==> config.mk <==
export PLATFORM = ihp-sg13g2
export DESIGN_NAME = beat_tone_detector
export DESIGN_NICKNAME = d
export VERILOG_FILES = /design/src/rtl/beat_tone_detector.sv
export SDC_FILE = /design/constraint.sdc
export NUM_CORES = 1
export LEC_CHECK = 0
export BUFFER_PORTS_ARGS = -buffer_cell sg13g2_buf_2
export CORE_AREA = 25 25 161 164
export DETAILED_ROUTE_END_ITERATION = 7
export DIE_AREA = 0 0 186 189
export GPL_TIMING_DRIVEN = 0
export PLACE_DENSITY = 0.5
export SLEW_MARGIN = 20
export SYNTH_ARGS = -nofsm -noshare
export SYNTH_HDL_FRONTEND = slang
export SYNTH_SLANG_ARGS = --single-unit
export TNS_END_PERCENT = 30
==> constraint.sdc <==
create_clock -name clk -period 4.7 [get_ports clk]
set_input_delay 0.94 -clock clk [delete_from_list [all_inputs] [get_ports clk]]
set_output_delay 0.94 -clock clk [all_outputs]
set_load 0.02 [all_outputs]
==> src/rtl/beat_tone_detector.sv <==
`default_nettype none
// +--------------------------------------------------------------------------+
// | beat_tone_detector: locks onto C#/G# metronome beeps on tone_in, strobes  |
// | each beep onset and shows the beat number on a 7-segment display.        |
// | Optional: BEAT_INTERVAL_MEAS_EN adds an onset-to-onset interval counter. |
// | Revision: 1.0                                                            |
// +--------------------------------------------------------------------------+
module beat_tone_detector #(
    parameter int C_PERIOD = 97408,
    parameter int G_PERIOD = 65014,
    parameter int TOL      = 2048,
    parameter int CONFIRM  = 4,
    parameter int SILENCE  = 200000
) (
    input  logic        clk,
    input  logic        rst_n,
    input  logic        tone_in,
    output logic        beat_pulse,
    output logic        accent,
    output logic        locked,
    output logic [1:0]  tone_class,
    output logic        a,
    output logic        b,
    output logic        c,
    output logic        d,
    output logic        e,
    output logic        f,
    output logic        g,
    output logic [26:0] onset_interval
);

    typedef enum logic [1:0] {
        ST_IDLE = 2'd0,
        ST_ACQ  = 2'd1,
        ST_TONE = 2'd2
    } state_t;

    localparam logic [1:0]  c_cls_none = 2'b00;
    localparam logic [1:0]  c_cls_c    = 2'b01;
    localparam logic [1:0]  c_cls_g    = 2'b10;
    localparam int          c_cnt_w    = $clog2(CONFIRM + 1);
    localparam int          c_sil_w    = $clog2(SILENCE + 1);
    localparam logic [16:0] c_c_lo     = 17'(C_PERIOD - TOL);
    localparam logic [16:0] c_c_hi     = 17'(C_PERIOD + TOL);
    localparam logic [16:0] c_g_lo     = 17'(G_PERIOD - TOL);
    localparam logic [16:0] c_g_hi     = 17'(G_PERIOD + TOL);
    localparam logic [16:0] c_per_max  = '1;
    localparam logic [c_cnt_w-1:0] c_confirm = c_cnt_w'(CONFIRM);
    localparam logic [c_cnt_w-1:0] c_cnt_one = c_cnt_w'(1);
    localparam logic [c_sil_w-1:0] c_sil_max = c_sil_w'(SILENCE);
    localparam logic [c_sil_w-1:0] c_sil_lim = c_sil_w'(SILENCE - 1);
    localparam logic [c_sil_w-1:0] c_sil_one = c_sil_w'(1);

    logic [2:0]         sync_q, sync_d;
    logic [16:0]        period_q, period_d;
    logic [c_sil_w-1:0] sil_q, sil_d;
    state_t             state_q, state_d;
    logic [c_cnt_w-1:0] cnt_q, cnt_d;
    logic [1:0]         cls_q, cls_d;
    logic [1:0]         tone_class_q, tone_class_d;
    logic [3:0]         beat_num_q, beat_num_d;
    logic               beat_pulse_q, beat_pulse_d;
    logic               accent_q, accent_d;
    logic               w_rise;
    logic               w_timeout;
    logic [1:0]         w_meas;
    logic [6:0]         w_seg;

    // sync_q[1] is the synchronized sample; sync_q[2] is its one-cycle delay
    assign w_rise    = sync_q[1] & ~sync_q[2];
    assign w_timeout = ~w_rise && (sil_q >= c_sil_lim);

    always_comb begin
        sync_d   = {sync_q[1:0], tone_in};
        period_d = w_rise ? 17'd1 : ((period_q == c_per_max) ? period_q : period_q + 17'd1);
        sil_d    = w_rise ? c_sil_one : ((sil_q == c_sil_max) ? sil_q : sil_q + c_sil_one);
        if (period_q >= c_c_lo && period_q <= c_c_hi) begin
            w_meas = c_cls_c;
        end else if (period_q >= c_g_lo && period_q <= c_g_hi) begin
            w_meas = c_cls_g;
        end else begin
            w_meas = c_cls_none;
        end
    end

    always_comb begin
        state_d      = state_q;
        cnt_d        = cnt_q;
        cls_d        = cls_q;
        tone_class_d = tone_class_q;
        beat_num_d   = beat_num_q;
        beat_pulse_d = 1'b0;
        accent_d     = 1'b0;
        case (state_q)
            ST_IDLE: begin
                if (w_rise) begin
                    state_d = ST_ACQ;
                    cnt_d   = '0;
                    cls_d   = c_cls_none;
                end
            end
            ST_ACQ: begin
                if (w_rise) begin
                    if (w_meas == c_cls_none) begin
                        cnt_d = '0;
                        cls_d = c_cls_none;
                    end else if (w_meas == cls_q) begin
                        cnt_d = cnt_q + c_cnt_one;
                    end else begin
                        cnt_d = c_cnt_one;
                        cls_d = w_meas;
                    end
                    if (cnt_d == c_confirm) begin
                        state_d      = ST_TONE;
                        cnt_d        = '0;
                        beat_pulse_d = 1'b1;
                        accent_d     = (w_meas == c_cls_g);
                        tone_class_d = w_meas;
                        beat_num_d   = (beat_num_q >= 4'd8) ? 4'd1 : beat_num_q + 4'd1;
                    end
                end else if (w_timeout) begin
                    state_d = ST_IDLE;
                    cnt_d   = '0;
                end
            end
            ST_TONE: begin
                // cnt_q counts consecutive mismatching periods while locked
                if (w_rise) begin
                    if (w_meas != c_cls_none && w_meas == tone_class_q) begin
                        cnt_d = '0;
                    end else begin
                        cnt_d = cnt_q + c_cnt_one;
                    end
                    if (cnt_d == c_confirm) begin
                        state_d = ST_ACQ;
                        cnt_d   = '0;
                        cls_d   = c_cls_none;
                    end
                end else if (w_timeout) begin
                    state_d = ST_IDLE;
                    cnt_d   = '0;
                end
            end
            default: begin
                state_d = ST_IDLE;
                cnt_d   = '0;
            end
        endcase
    end

    always_ff @(posedge clk or negedge rst_n) begin
        if (!rst_n) begin
            sync_q       <= '0;
            period_q     <= '0;
            sil_q        <= '0;
            state_q      <= ST_IDLE;
            cnt_q        <= '0;
            cls_q        <= c_cls_none;
            tone_class_q <= c_cls_none;
            beat_num_q   <= '0;
            beat_pulse_q <= 1'b0;
            accent_q     <= 1'b0;
        end else begin
            sync_q       <= sync_d;
            period_q     <= period_d;
            sil_q        <= sil_d;
            state_q      <= state_d;
            cnt_q        <= cnt_d;
            cls_q        <= cls_d;
            tone_class_q <= tone_class_d;
            beat_num_q   <= beat_num_d;
            beat_pulse_q <= beat_pulse_d;
            accent_q     <= accent_d;
        end
    end

    always_comb begin
        case (beat_num_q)
            4'd0:    w_seg = 7'b1111110;
            4'd1:    w_seg = 7'b0110000;
            4'd2:    w_seg = 7'b1101101;
            4'd3:    w_seg = 7'b1111001;
            4'd4:    w_seg = 7'b0110011;
            4'd5:    w_seg = 7'b1011011;
            4'd6:    w_seg = 7'b1011111;
            4'd7:    w_seg = 7'b1110000;
            4'd8:    w_seg = 7'b1111111;
            default: w_seg = 7'b0000000;
        endcase
    end

    assign {a, b, c, d, e, f, g} = w_seg;
    assign beat_pulse = beat_pulse_q;
    assign accent     = accent_q;
    assign locked     = (state_q == ST_TONE);
    assign tone_class = tone_class_q;

`ifdef BEAT_INTERVAL_MEAS_EN
    logic [26:0] ival_cnt_q, ival_cnt_d;
    logic [26:0] ival_q, ival_d;
    logic        seen_q, seen_d;

    // the very first onset has no predecessor, so it reports 0
    always_comb begin
        ival_cnt_d = (ival_cnt_q == 27'h7FFFFFF) ? ival_cnt_q : ival_cnt_q + 27'd1;
        ival_d     = ival_q;
        seen_d     = seen_q;
        if (beat_pulse_d) begin
            ival_d     = seen_q ? ival_cnt_q : 27'd0;
            ival_cnt_d = 27'd1;
            seen_d     = 1'b1;
        end
    end

    always_ff @(posedge clk or negedge rst_n) begin
        if (!rst_n) begin
            ival_cnt_q <= '0;
            ival_q     <= '0;
            seen_q     <= 1'b0;
        end else begin
            ival_cnt_q <= ival_cnt_d;
            ival_q     <= ival_d;
            seen_q     <= seen_d;
        end
    end

    assign onset_interval = ival_q;
`else
    assign onset_interval = '0;
`endif

endmodule
`default_nettype wire
==> run_results.csv, run 1 <==
group,metric,value,unit
run_status,status,"finished clean",
die,start_util,29.6,%
cells_and_area,instances_no_fill,416,
clocking,cts.sinks,53,
sta,fmax,488,MHz
global_routing,grt_max_degree,9,
clocking,root_buffer,"buf_4",
worst_setup_path,cp-endpoint,"d",
flow_run,drv_cap,0,
clocking,insertion_delay,0.24,ns
worst_setup_path,r2r_cells,9,
sta,final-max-slew-violation-count,0,
routing,detail-route-antenna-nets,0,
synth,syn-cell-area,0.00545,mm2
sta,min_period,2.05,ns
synth,synthCells,346,
sta,clock_skew,0.00490,ns
worst_setup_path,reg2reg_to,"period_q[7]",
routing,vias_per_cell,5.69,
die,die_w,186,um
synth,ys_ff_latch,53,
sta,drv_fanout,0,
worst_setup_path,crit_cells,6,
die,nWellTaps,0,
clocking,postCtsHoldBufs,0,
worst_setup_path,cp_slowest_cell,"dfrbpq_1",
pwr,seqPwrFrac,72.7,%
routing,vias,2368,
hold_path,min_path_type,"reg -> reg",
worst_setup_path,crit_family,"buffers and inverters",
die,rows,36,
sta,tightest_slew,0.359,ns
worst_setup_path,crit_chain,"buf_1, buf_1, nand2_1, mux2_1, o21ai_1, buf_2",
clocking,cts_setup_buffers,0,
placement,io_buffers,14,
routing,drtPass1Iterations,4,
pwr,power_switching,0.169,mW
pwr,peakVddDrop,1.58,mV
worst_setup_path,path_buf_inv,3,
synth,synthFlopType,"dfrbpq_1",
worst_setup_path,cp.required,3.76,ns
synth,ys_types,35,
pwr,p_sw_share,18.3,%
pwr,p_int,0.753,mW
worst_setup_path,crit_type,"reg -> out",
synth,synth_top_area_cell,"dfrbpq_1",
sta,setup_violations,0,
cells_and_area,drive_above_1_share,10.6,%
routing,wl_per_cell,23.5,um
worst_setup_path,r2r_start,"period_q[0]",
clocking,cts_htree_levels,3,
global_routing,grt_first_pass_wirelength,15800,um
synth,synth_most_common_cell,"dfrbpq_1",
synth,syn_avg_cell_area,15.8,um2
synth,ys_seq_area_share,47.6,%
sta,period_share,43.6,%
worst_setup_path,cp_max_fo,8,
global_routing,grt_pass1_vias,2517,
worst_setup_path,startpoint,"beat_num_q[0]",
global_routing,grt_overflow,0,
clocking,cts_buffers,9,
pwr,clockPowerShare,18.8,%
worst_setup_path,critical_path_arrival,1.11,ns
die,pin_count,42,
sta,relSlewSlack,85.7,%
placement,gp_congestion,0.494,
sta,tns,0,ns
worst_setup_path,cp-end-kind,"output port",
worst_setup_path,cp-start-kind,"register",
global_routing,antenna_found_initial,0,
clocking,clkTransAtPathRegs,0.05,ns
worst_setup_path,cpMostUsedCell,"buf_1",
die,die_h,189,um
pwr,p_leak,788,nW
cells_and_area,area_growth,10.9,%
global_routing,track_usage,3.93,%
die,dieArea,0.0352,mm2
sta,rsz0062_at_grt,"no",
cells_and_area,nNetsFinal,418,
routing,drtIter0Drc,112,
pwr,power,0.923,mW
cells_and_area,n_fill_cell,1236,
sta,hold_violations,0,
routing,drc,0,
pwr,power_frac_comb,8.5,%
clocking,cts_resized,0,
clocking,clock_path_buffers,2,
pwr,p_per_area,153,mW/mm2
synth,ys_top_cells_by_area,"dfrbpq_1, buf_1, nor2_1",
worst_setup_path,r2r_slack,2.76,ns
worst_setup_path,max_stage_delay,0.20,ns
die,coreArea,0.0184,mm2
routing,routed_wl,9780,um
synth,synth_top_area_share,47.6,%
synth,synth_common_cells,"dfrbpq_1, buf_1, nor2_1",
synth,synth-warning-count,1,
cells_and_area,diodes,0,
placement,place_inst,404,
clocking,cts_tree,"done",
placement,hpwl,7650,um
==> registers in the layout (all words and copies together), names as in the netlist, 2 cells and up <==
register,count
cls_q,2
tone_class,2
period_q,17
sync_q,3
beat_num_q,4
state_q,2
cnt_q,3
sil_q,18
==> worst min path at each step <==
stage / start / to / slack, ns / cells after the start
2_1_floorplan: sync_q[0] / sync_q[1] / 0.18 / 0
3_3_place_gp: sync_q[0] / sync_q[1] / 0.19 / 0
3_5_place_dp: sync_q[0] / sync_q[1] / 0.19 / 0
4_1_cts: sync_q[0] / sync_q[1] / 0.20 / 0
5_1_grt: sync_q[0] / sync_q[1] / 0.21 / 0
6_report: sync_q[0] / sync_q[1] / 0.20 / 0
==> per-layer routing <==
metal	routed length, um	part of all wire, %	vias to the layer above	global-route usage, %
Metal1	-	-	1312	-
Metal2	5480	56	1029	9.82
Metal3	4210	43	27	6.22
Metal4	89	0.91	0	0
Metal5	0	0	-	0
==> logic make-up (layout without fill, tap and decap cells) <==
logic type | after synthesis | after routing | synth area share (%)
multiplexers | 2 | 2 | 0.666
buffers and inverters | 50 | 94 | 6.69
other | 1 | 27 | 0.133
XOR/XNOR | 26 | 26 | 6.92
AO/OA/AOI/OAI | 66 | 66 | 12.7
AND/OR/NAND/NOR | 148 | 148 | 25.2
flip-flops | 53 | 53 | 47.6
==> layout by cell type (no fill, tap or decap), drive strengths merged <==
cell type / netlist / routed
buf: 38 / 79
dfrbpq: 53 / 53
nor2: 36 / 36
a21oi: 30 / 30
tielo: 1 / 27
nand2: 25 / 25
o21ai: 22 / 22
xnor2: 16 / 16
inv: 12 / 15
nand3: 14 / 14
nor4: 11 / 11
a21o: 10 / 10
xor2: 10 / 10
nor3: 10 / 10
nand2b: 9 / 9
and2: 9 / 9
or2: 8 / 8
nor2b: 7 / 7
nand4: 6 / 6
and3: 5 / 5
and4: 4 / 4
or4: 3 / 3
a22oi: 3 / 3
mux2: 2 / 2
or3: 1 / 1
a221oi: 1 / 1
==> area by class of cell <==
| type | instances | area (um2) | area share (%) |
|---|---|---|---|
| clock inverters | 3 | 16.3 | 0.270 |
| flip-flops and latches | 53 | 2600 | 42.9 |
| tie cells | 27 | 196 | 3.24 |
| inverters | 12 | 65.3 | 1.08 |
| plain buffers | 38 | 299 | 4.95 |
| clock buffers | 9 | 131 | 2.16 |
| multi-input cells | 242 | 2480 | 41.1 |
| repair buffers | 32 | 258 | 4.26 |
==> power by group through the flow <==
stage	logic [mW]	clock network, mW	registers, mW
6_report	0.0783	0.174	0.671
5_1_grt	0.0908	0.197	0.673
4_1_cts	0.0780	0.180	0.670
3_5_place_dp	0.0774	0	0.680
3_3_place_gp	0.0736	0	0.679
2_1_floorplan	0.0594	0	0.674
==> per-stage QoR <==
step | hold WS, ns | setup WS [ns] | utilization (%) | instance area, um2
after CTS | 0.200 | 2.62 | 32.8 | 6050
after global routing | 0.208 | 2.53 | 32.8 | 6050
after detailed placement | 0.186 | 2.76 | 32.0 | 5900
after global placement | 0.185 | 2.82 | 31.3 | 5770
final | 0.199 | 2.65 | 32.8 | 6050
after floorplan | 0.184 | 3.05 | - | 5640
(Power assumes the default switching activity.)
==> run 2: changes to the inputs <==
PLACE_DENSITY = 0.51   (was 0.5)
clock period = 1.8 ns   (was 4.7 ns; I/O delays follow)
==> run_results.csv, run 2 (synthesis gave the netlist of run 1 again) <==
group,metric,value,unit
run_status,status,"finished clean",
pwr,p_leak,784,nW
cells_and_area,seq_area,0.00261,mm2
routing,vias,2430,
routing,drtIter0Drc,98,
placement,place_inst,406,
routing,drtPass1Iterations,4,
cells_and_area,multi_input_area,0.00250,mm2
die,coreArea,0.0184,mm2
worst_setup_path,cp-start-kind,"register",
cells_and_area,largest_register_ffs,18,
worst_setup_path,crit_type,"reg -> reg",
routing,vias_per_cell,5.74,
routing,detail-route-antenna-nets,0,
sta,drv_fanout,0,
sta,tns,0,ns
cells_and_area,layout_common_cells,"buf_1, dfrbpq_1, nor2_1",
cells_and_area,instances_no_fill,423,
pwr,power,2.42,mW
placement,hpwl,7520,um
sta,relSlewSlack,87.5,%
cells_and_area,top_register,"sil_q",
pwr,clockPowerShare,18.8,%
clocking,insertion_delay,0.24,ns
pwr,peakVddDrop,3.95,mV
clocking,cts_htree_levels,3,
sta,tightest_slew,0.313,ns
pwr,power_frac_comb,8.6,%
worst_setup_path,cp.required,1.92,ns
clocking,clkTransAtPathRegs,0.05,ns
sta,final-max-slew-violation-count,0,
cells_and_area,top_regs,"sil_q x18, period_q x17, beat_num_q x4",
global_routing,grt_max_degree,9,
clocking,cts_tree,"done",
routing,routed_wl,9780,um
sta,fmax,589,MHz
cells_and_area,final_cell_area,0.00614,mm2
cells_and_area,layout_commonest_cell,"buf_1",
pwr,p_per_area,394,mW/mm2
flow_run,drv_cap,0,
sta,clock_skew,0.00871,ns
pwr,p_sw_share,18.4,%
pwr,p_int,1.97,mW
clocking,postCtsHoldBufs,0,
sta,hold_violations,0,
die,die_h,189,um
die,rows,36,
die,pin_count,42,
pwr,seqPwrFrac,72.6,%
sta,rsz0062_at_grt,"yes",
cells_and_area,diodes,0,
worst_setup_path,cp_max_fo,8,
cells_and_area,nNetsFinal,425,
sta,period_share,94.4,%
worst_setup_path,cp-end-kind,"register",
clocking,cts_buffers,9,
clocking,clock_path_buffers,2,
cells_and_area,n_fill_cell,1242,
die,die_w,186,um
pwr,power_switching,0.445,mW
sta,setup_violations,0,
placement,gp_congestion,0.498,
placement,placed_cell_area,0.00591,mm2
sta,min_period,1.70,ns
cells_and_area,area_growth,12.5,%
routing,drc,0,
routing,wl_per_cell,23.1,um
clocking,root_buffer,"buf_4",
cells_and_area,drive_above_1_share,13.7,%
worst_setup_path,critical_path_arrival,1.82,ns
global_routing,grt_overflow,0,
global_routing,antenna_found_initial,0,
die,start_util,29.6,%
die,dieArea,0.0352,mm2
global_routing,grt_pass1_vias,2642,
global_routing,track_usage,3.96,%
die,nWellTaps,0,
clocking,cts.sinks,53,
cells_and_area,fin_util,33.3,%
placement,io_buffers,14,
hold_path,min_path_type,"reg -> reg",
global_routing,grt_first_pass_wirelength,16200,um
-- run 2: changes by cell type in the layout (fill, tap and decap cells not counted) --
cell	before	now
nor2_2	1	2
nand2b_1	9	8
dfrbpq_1	53	45
nor4_2	2	3
buf_1	54	58
nor2_1	35	34
nor4_1	9	8
buf_2	14	17
dfrbpq_2	0	8
nand2b_2	0	1
-- run 2: repair_timing --
| item | CTS | global route |
|---|---|---|
| setup buffers | 3 | 2 |
| gates resized for setup | 2 | 11 |
| endpoints found under the setup margin | 12 | 16 |
| pin swaps | 3 | 7 |
-- run 2: stage by stage --
stage	hold slack (ns)	worst slack, ns
floorplan	0.184	0.302
global placement	0.185	0.0944
detailed placement	0.184	-0.141
CTS	0.192	0.0112
global route	0.168	-0.00966
finish	0.198	0.101
-- run 2: area by class of cell --
| cell class | count | area share [%] |
|---|---|---|
| sequential | 53 | 42.5 |
| multi-input combinational | 242 | 40.8 |
| timing repair buffer | 39 | 5.12 |
| buffer | 38 | 4.88 |
| tie | 27 | 3.19 |
| clock buffer | 9 | 2.13 |
| inverter | 12 | 1.06 |
| clock inverter | 3 | 0.266 |
-- run 2: power groups by stage --
stage,clock network (mW),logic [mW],registers [mW]
final,0.455,0.207,1.76
after global routing,0.516,0.236,1.76
after CTS,0.473,0.204,1.75
after detailed placement,0,0.202,1.77
after global placement,0,0.193,1.77
after floorplan,0,0.155,1.76
-- run 2: critical path, cell delays in order, from the launching register on --
cell and delay (ns):
dfrbpq_1 0.23, nand2b_2 0.15, nor4_2 0.19, o21ai_1 0.10
and3_2 0.15, o21ai_1 0.16, nand3_1 0.12, buf_4 0.10
buf_2 0.11, or2_1 0.15, mux2_1 0.12
-- run 2: final timing paths --
kind                                 end         from  cells after the start  slack, ns
max                        beat_num_q[0]  period_q[9]                     10       0.10
min                            sync_q[1]    sync_q[0]                      0       0.20
max reg2reg                beat_num_q[0]  period_q[9]                     10       0.10
min reg2reg                    sync_q[1]    sync_q[0]                      0       0.20
max in group asynchronous   period_q[14]        rst_n                      4       0.88
min in group asynchronous       sil_q[1]        rst_n                      3       0.57
-- run 2: routing by layer --
metal | vias to the layer above | global-route usage, % | wire, um | part of all wire [%]
Metal1 | 1326 | - | - | -
Metal3 | 14 | 6.54 | 4270 | 44
Metal2 | 1090 | 9.57 | 5470 | 56
Metal5 | - | 0 | 0 | 0
Metal4 | 0 | 0 | 34 | 0.35
==> run 3: changes to the inputs <==
ABC_AREA = 1   (was not set)
CORE_AREA = 25 25 165 168   (was 25 25 161 164)
DIE_AREA = 0 0 190 193   (was 0 0 186 189)
==> run_results.csv, run 3 <==
group,metric,value,unit
die,start_util,29.5,%
placement,hpwl,8220,um
clocking,cts_htree_levels,3,
synth,ys_top_cells_by_area,"dfrbpq_1, nand2_1, nand3_1",
clocking,root_buffer,"buf_8",
synth,ys_seq_area_share,45.2,%
routing,wl_per_cell,19.9,um
sta,hold_violations,0,
die,die_h,193,um
cells_and_area,nNetsFinal,541,
cells_and_area,layout_common_cells,"nand2_1, buf_1, inv_1",
cells_and_area,n_fill_cell,1325,
placement,place_inst,503,
clocking,clkTransAtPathRegs,0.03,ns
global_routing,grt_overflow,0,
routing,detail-route-antenna-nets,0,
synth,synth_most_common_cell,"nand2_1",
synth,syn-cell-area,0.00574,mm2
sta,fmax,578,MHz
clocking,clock_path_buffers,2,
pwr,p_sw_share,19.7,%
synth,synth_common_cells,"nand2_1, inv_1, dfrbpq_1",
global_routing,grt_pass1_vias,2774,
clocking,cts_tree,"done",
worst_setup_path,cp_max_fo,7,
synth,synthCells,447,
synth,ys_ff_latch,53,
pwr,seqPwrFrac,64.2,%
routing,vias_per_cell,5.34,
sta,layout_setup_ws,0.0703,ns
synth,syn_avg_cell_area,12.8,um2
cells_and_area,drive_above_1_share,14.5,%
sta,rsz0062_at_grt,"yes",
pwr,p_int,2.20,mW
flow_run,drv_cap,0,
routing,routed_wl,10700,um
worst_setup_path,r2r_cells,15,
placement,post-place-ws,-0.128,ns
pwr,power_switching,0.537,mW
routing,wl_metal3,4830,um
pwr,p_per_area,406,mW/mm2
global_routing,grt_first_pass_wirelength,16400,um
synth,synth_top_area_cell,"dfrbpq_1",
synth,synthFlopType,"dfrbpq_1",
clocking,postCtsHoldBufs,0,
worst_setup_path,crit_type,"reg -> reg",
worst_setup_path,critical_path_arrival,1.79,ns
global_routing,antenna_found_initial,0,
pwr,clockPowerShare,24.2,%
cells_and_area,area_growth,17.3,%
die,rows,37,
die,nWellTaps,0,
clocking,cts.sinks,53,
synth,ys_types,28,
routing,wl_metal4,85,um
die,coreArea,0.0195,mm2
routing,drtPass1Iterations,4,
placement,gp_congestion,0.488,
sta,clock_skew,0.00400,ns
synth,synth-warning-count,1,
cells_and_area,diodes,0,
run_status,status,"finished clean",
pwr,power,2.73,mW
sta,final-max-slew-violation-count,0,
clocking,insertion_delay,0.18,ns
cells_and_area,top_register,"sil_q",
die,pin_count,42,
cells_and_area,layout_commonest_cell,"nand2_1",
sta,tns,0,ns
synth,synth_top_area_share,45.2,%
sta,relSlewSlack,87.3,%
hold_path,min_path_type,"reg -> reg",
sta,fin_worst_hold_slack,0.193,ns
sta,drv_fanout,0,
sta,period_share,96.1,%
cells_and_area,instances_no_fill,539,
die,dieArea,0.0367,mm2
pwr,power_frac_comb,11.6,%
placement,io_buffers,14,
sta,setup_violations,0,
routing,vias,2879,
routing,drc,0,
routing,drtIter0Drc,134,
worst_setup_path,cp.required,1.86,ns
die,die_w,190,um
clocking,cts_buffers,9,
global_routing,track_usage,3.87,%
sta,tightest_slew,0.319,ns
cells_and_area,largest_register_ffs,18,
global_routing,grt_max_degree,9,
worst_setup_path,cp-start-kind,"register",
worst_setup_path,cp-end-kind,"register",
hold_path,hold_depth,0,
pwr,p_leak,814,nW
routing,metal2_length,5830,um
sta,min_period,1.73,ns
cells_and_area,top_regs,"sil_q x18, period_q x17, beat_num_q x4",
pwr,peakVddDrop,4.95,mV
-- run 3: final cells by class --
type / count / area [um2] / area share, %
flip-flops and latches: 53 / 2600 / 38.7
clock buffers: 9 / 212 / 3.15
plain buffers: 34 / 270 / 4.02
repair buffers: 54 / 479 / 7.12
multi-input cells: 294 / 2580 / 38.4
clock inverters: 3 / 16.3 / 0.243
tie cells: 27 / 196 / 2.91
inverters: 65 / 370 / 5.50
-- run 3: logic make-up (layout without fill, tap and decap cells) --
family,after synthesis,count (layout),share of synthesized area [%]
AND/OR/NAND/NOR,246,246,35.4
buffers and inverters,99,165,11.1
flip-flops,53,53,45.2
AO/OA/AOI/OAI,44,44,7.14
XOR/XNOR,4,4,1.01
other,1,27,0.126
-- run 3: stage by stage --
step,instance area [um2],utilization (%)
6_report,6730,34.6
5_1_grt,6730,34.6
4_1_cts,6460,33.2
3_5_place_dp,6170,31.7
3_3_place_gp,6050,31.1
2_1_floorplan,5930,-
-- run 3: power groups by stage --
| stage | logic [mW] | registers [mW] | clock network [mW] |
|---|---|---|---|
| 3_5_place_dp | 0.300 | 1.77 | 0 |
| 5_1_grt | 0.356 | 1.76 | 0.726 |
| 2_1_floorplan | 0.226 | 1.76 | 0 |
| 6_report | 0.317 | 1.75 | 0.662 |
| 3_3_place_gp | 0.287 | 1.77 | 0 |
| 4_1_cts | 0.304 | 1.75 | 0.684 |
-- run 3: path summary, 6_finish.rpt --
check,start,end,slack (ns)
worst max-delay path,period_q[12],beat_pulse,0.07
worst min-delay path,sync_q[0],sync_q[1],0.19
worst max register to register,period_q[12],beat_pulse,0.07
worst min register to register,sync_q[0],sync_q[1],0.19
max in group asynchronous,rst_n,sil_q[15],0.79
min in group asynchronous,rst_n,period_q[16],0.70
-- run 3: per-layer routing --
layer | GRT usage (%) | part of all wire (%)
Metal2 | 9.24 | 54
Metal5 | 0 | 0
Metal4 | 0 | 0.79
Metal3 | 6.53 | 45
-- run 3: critical path, stage by stage (launching register included) --
cell	delay (ns)
dfrbpq_2	0.20
inv_4	0.04
nand3_1	0.15
nor2_1	0.10
nand2_1	0.08
nand2_2	0.04
nand2_2	0.05
nand2_2	0.05
nand2_2	0.09
nand2_1	0.05
nor2b_2	0.14
nand4_1	0.19
nor2b_2	0.16
nand2_2	0.15
buf_1	0.10
inv_1	0.03
-- run 3: timing repair --
action	in CTS	in global routing
pin swaps	4	13
setup buffers	5	19
gates resized for setup	2	30
setup endpoints to repair	14	27
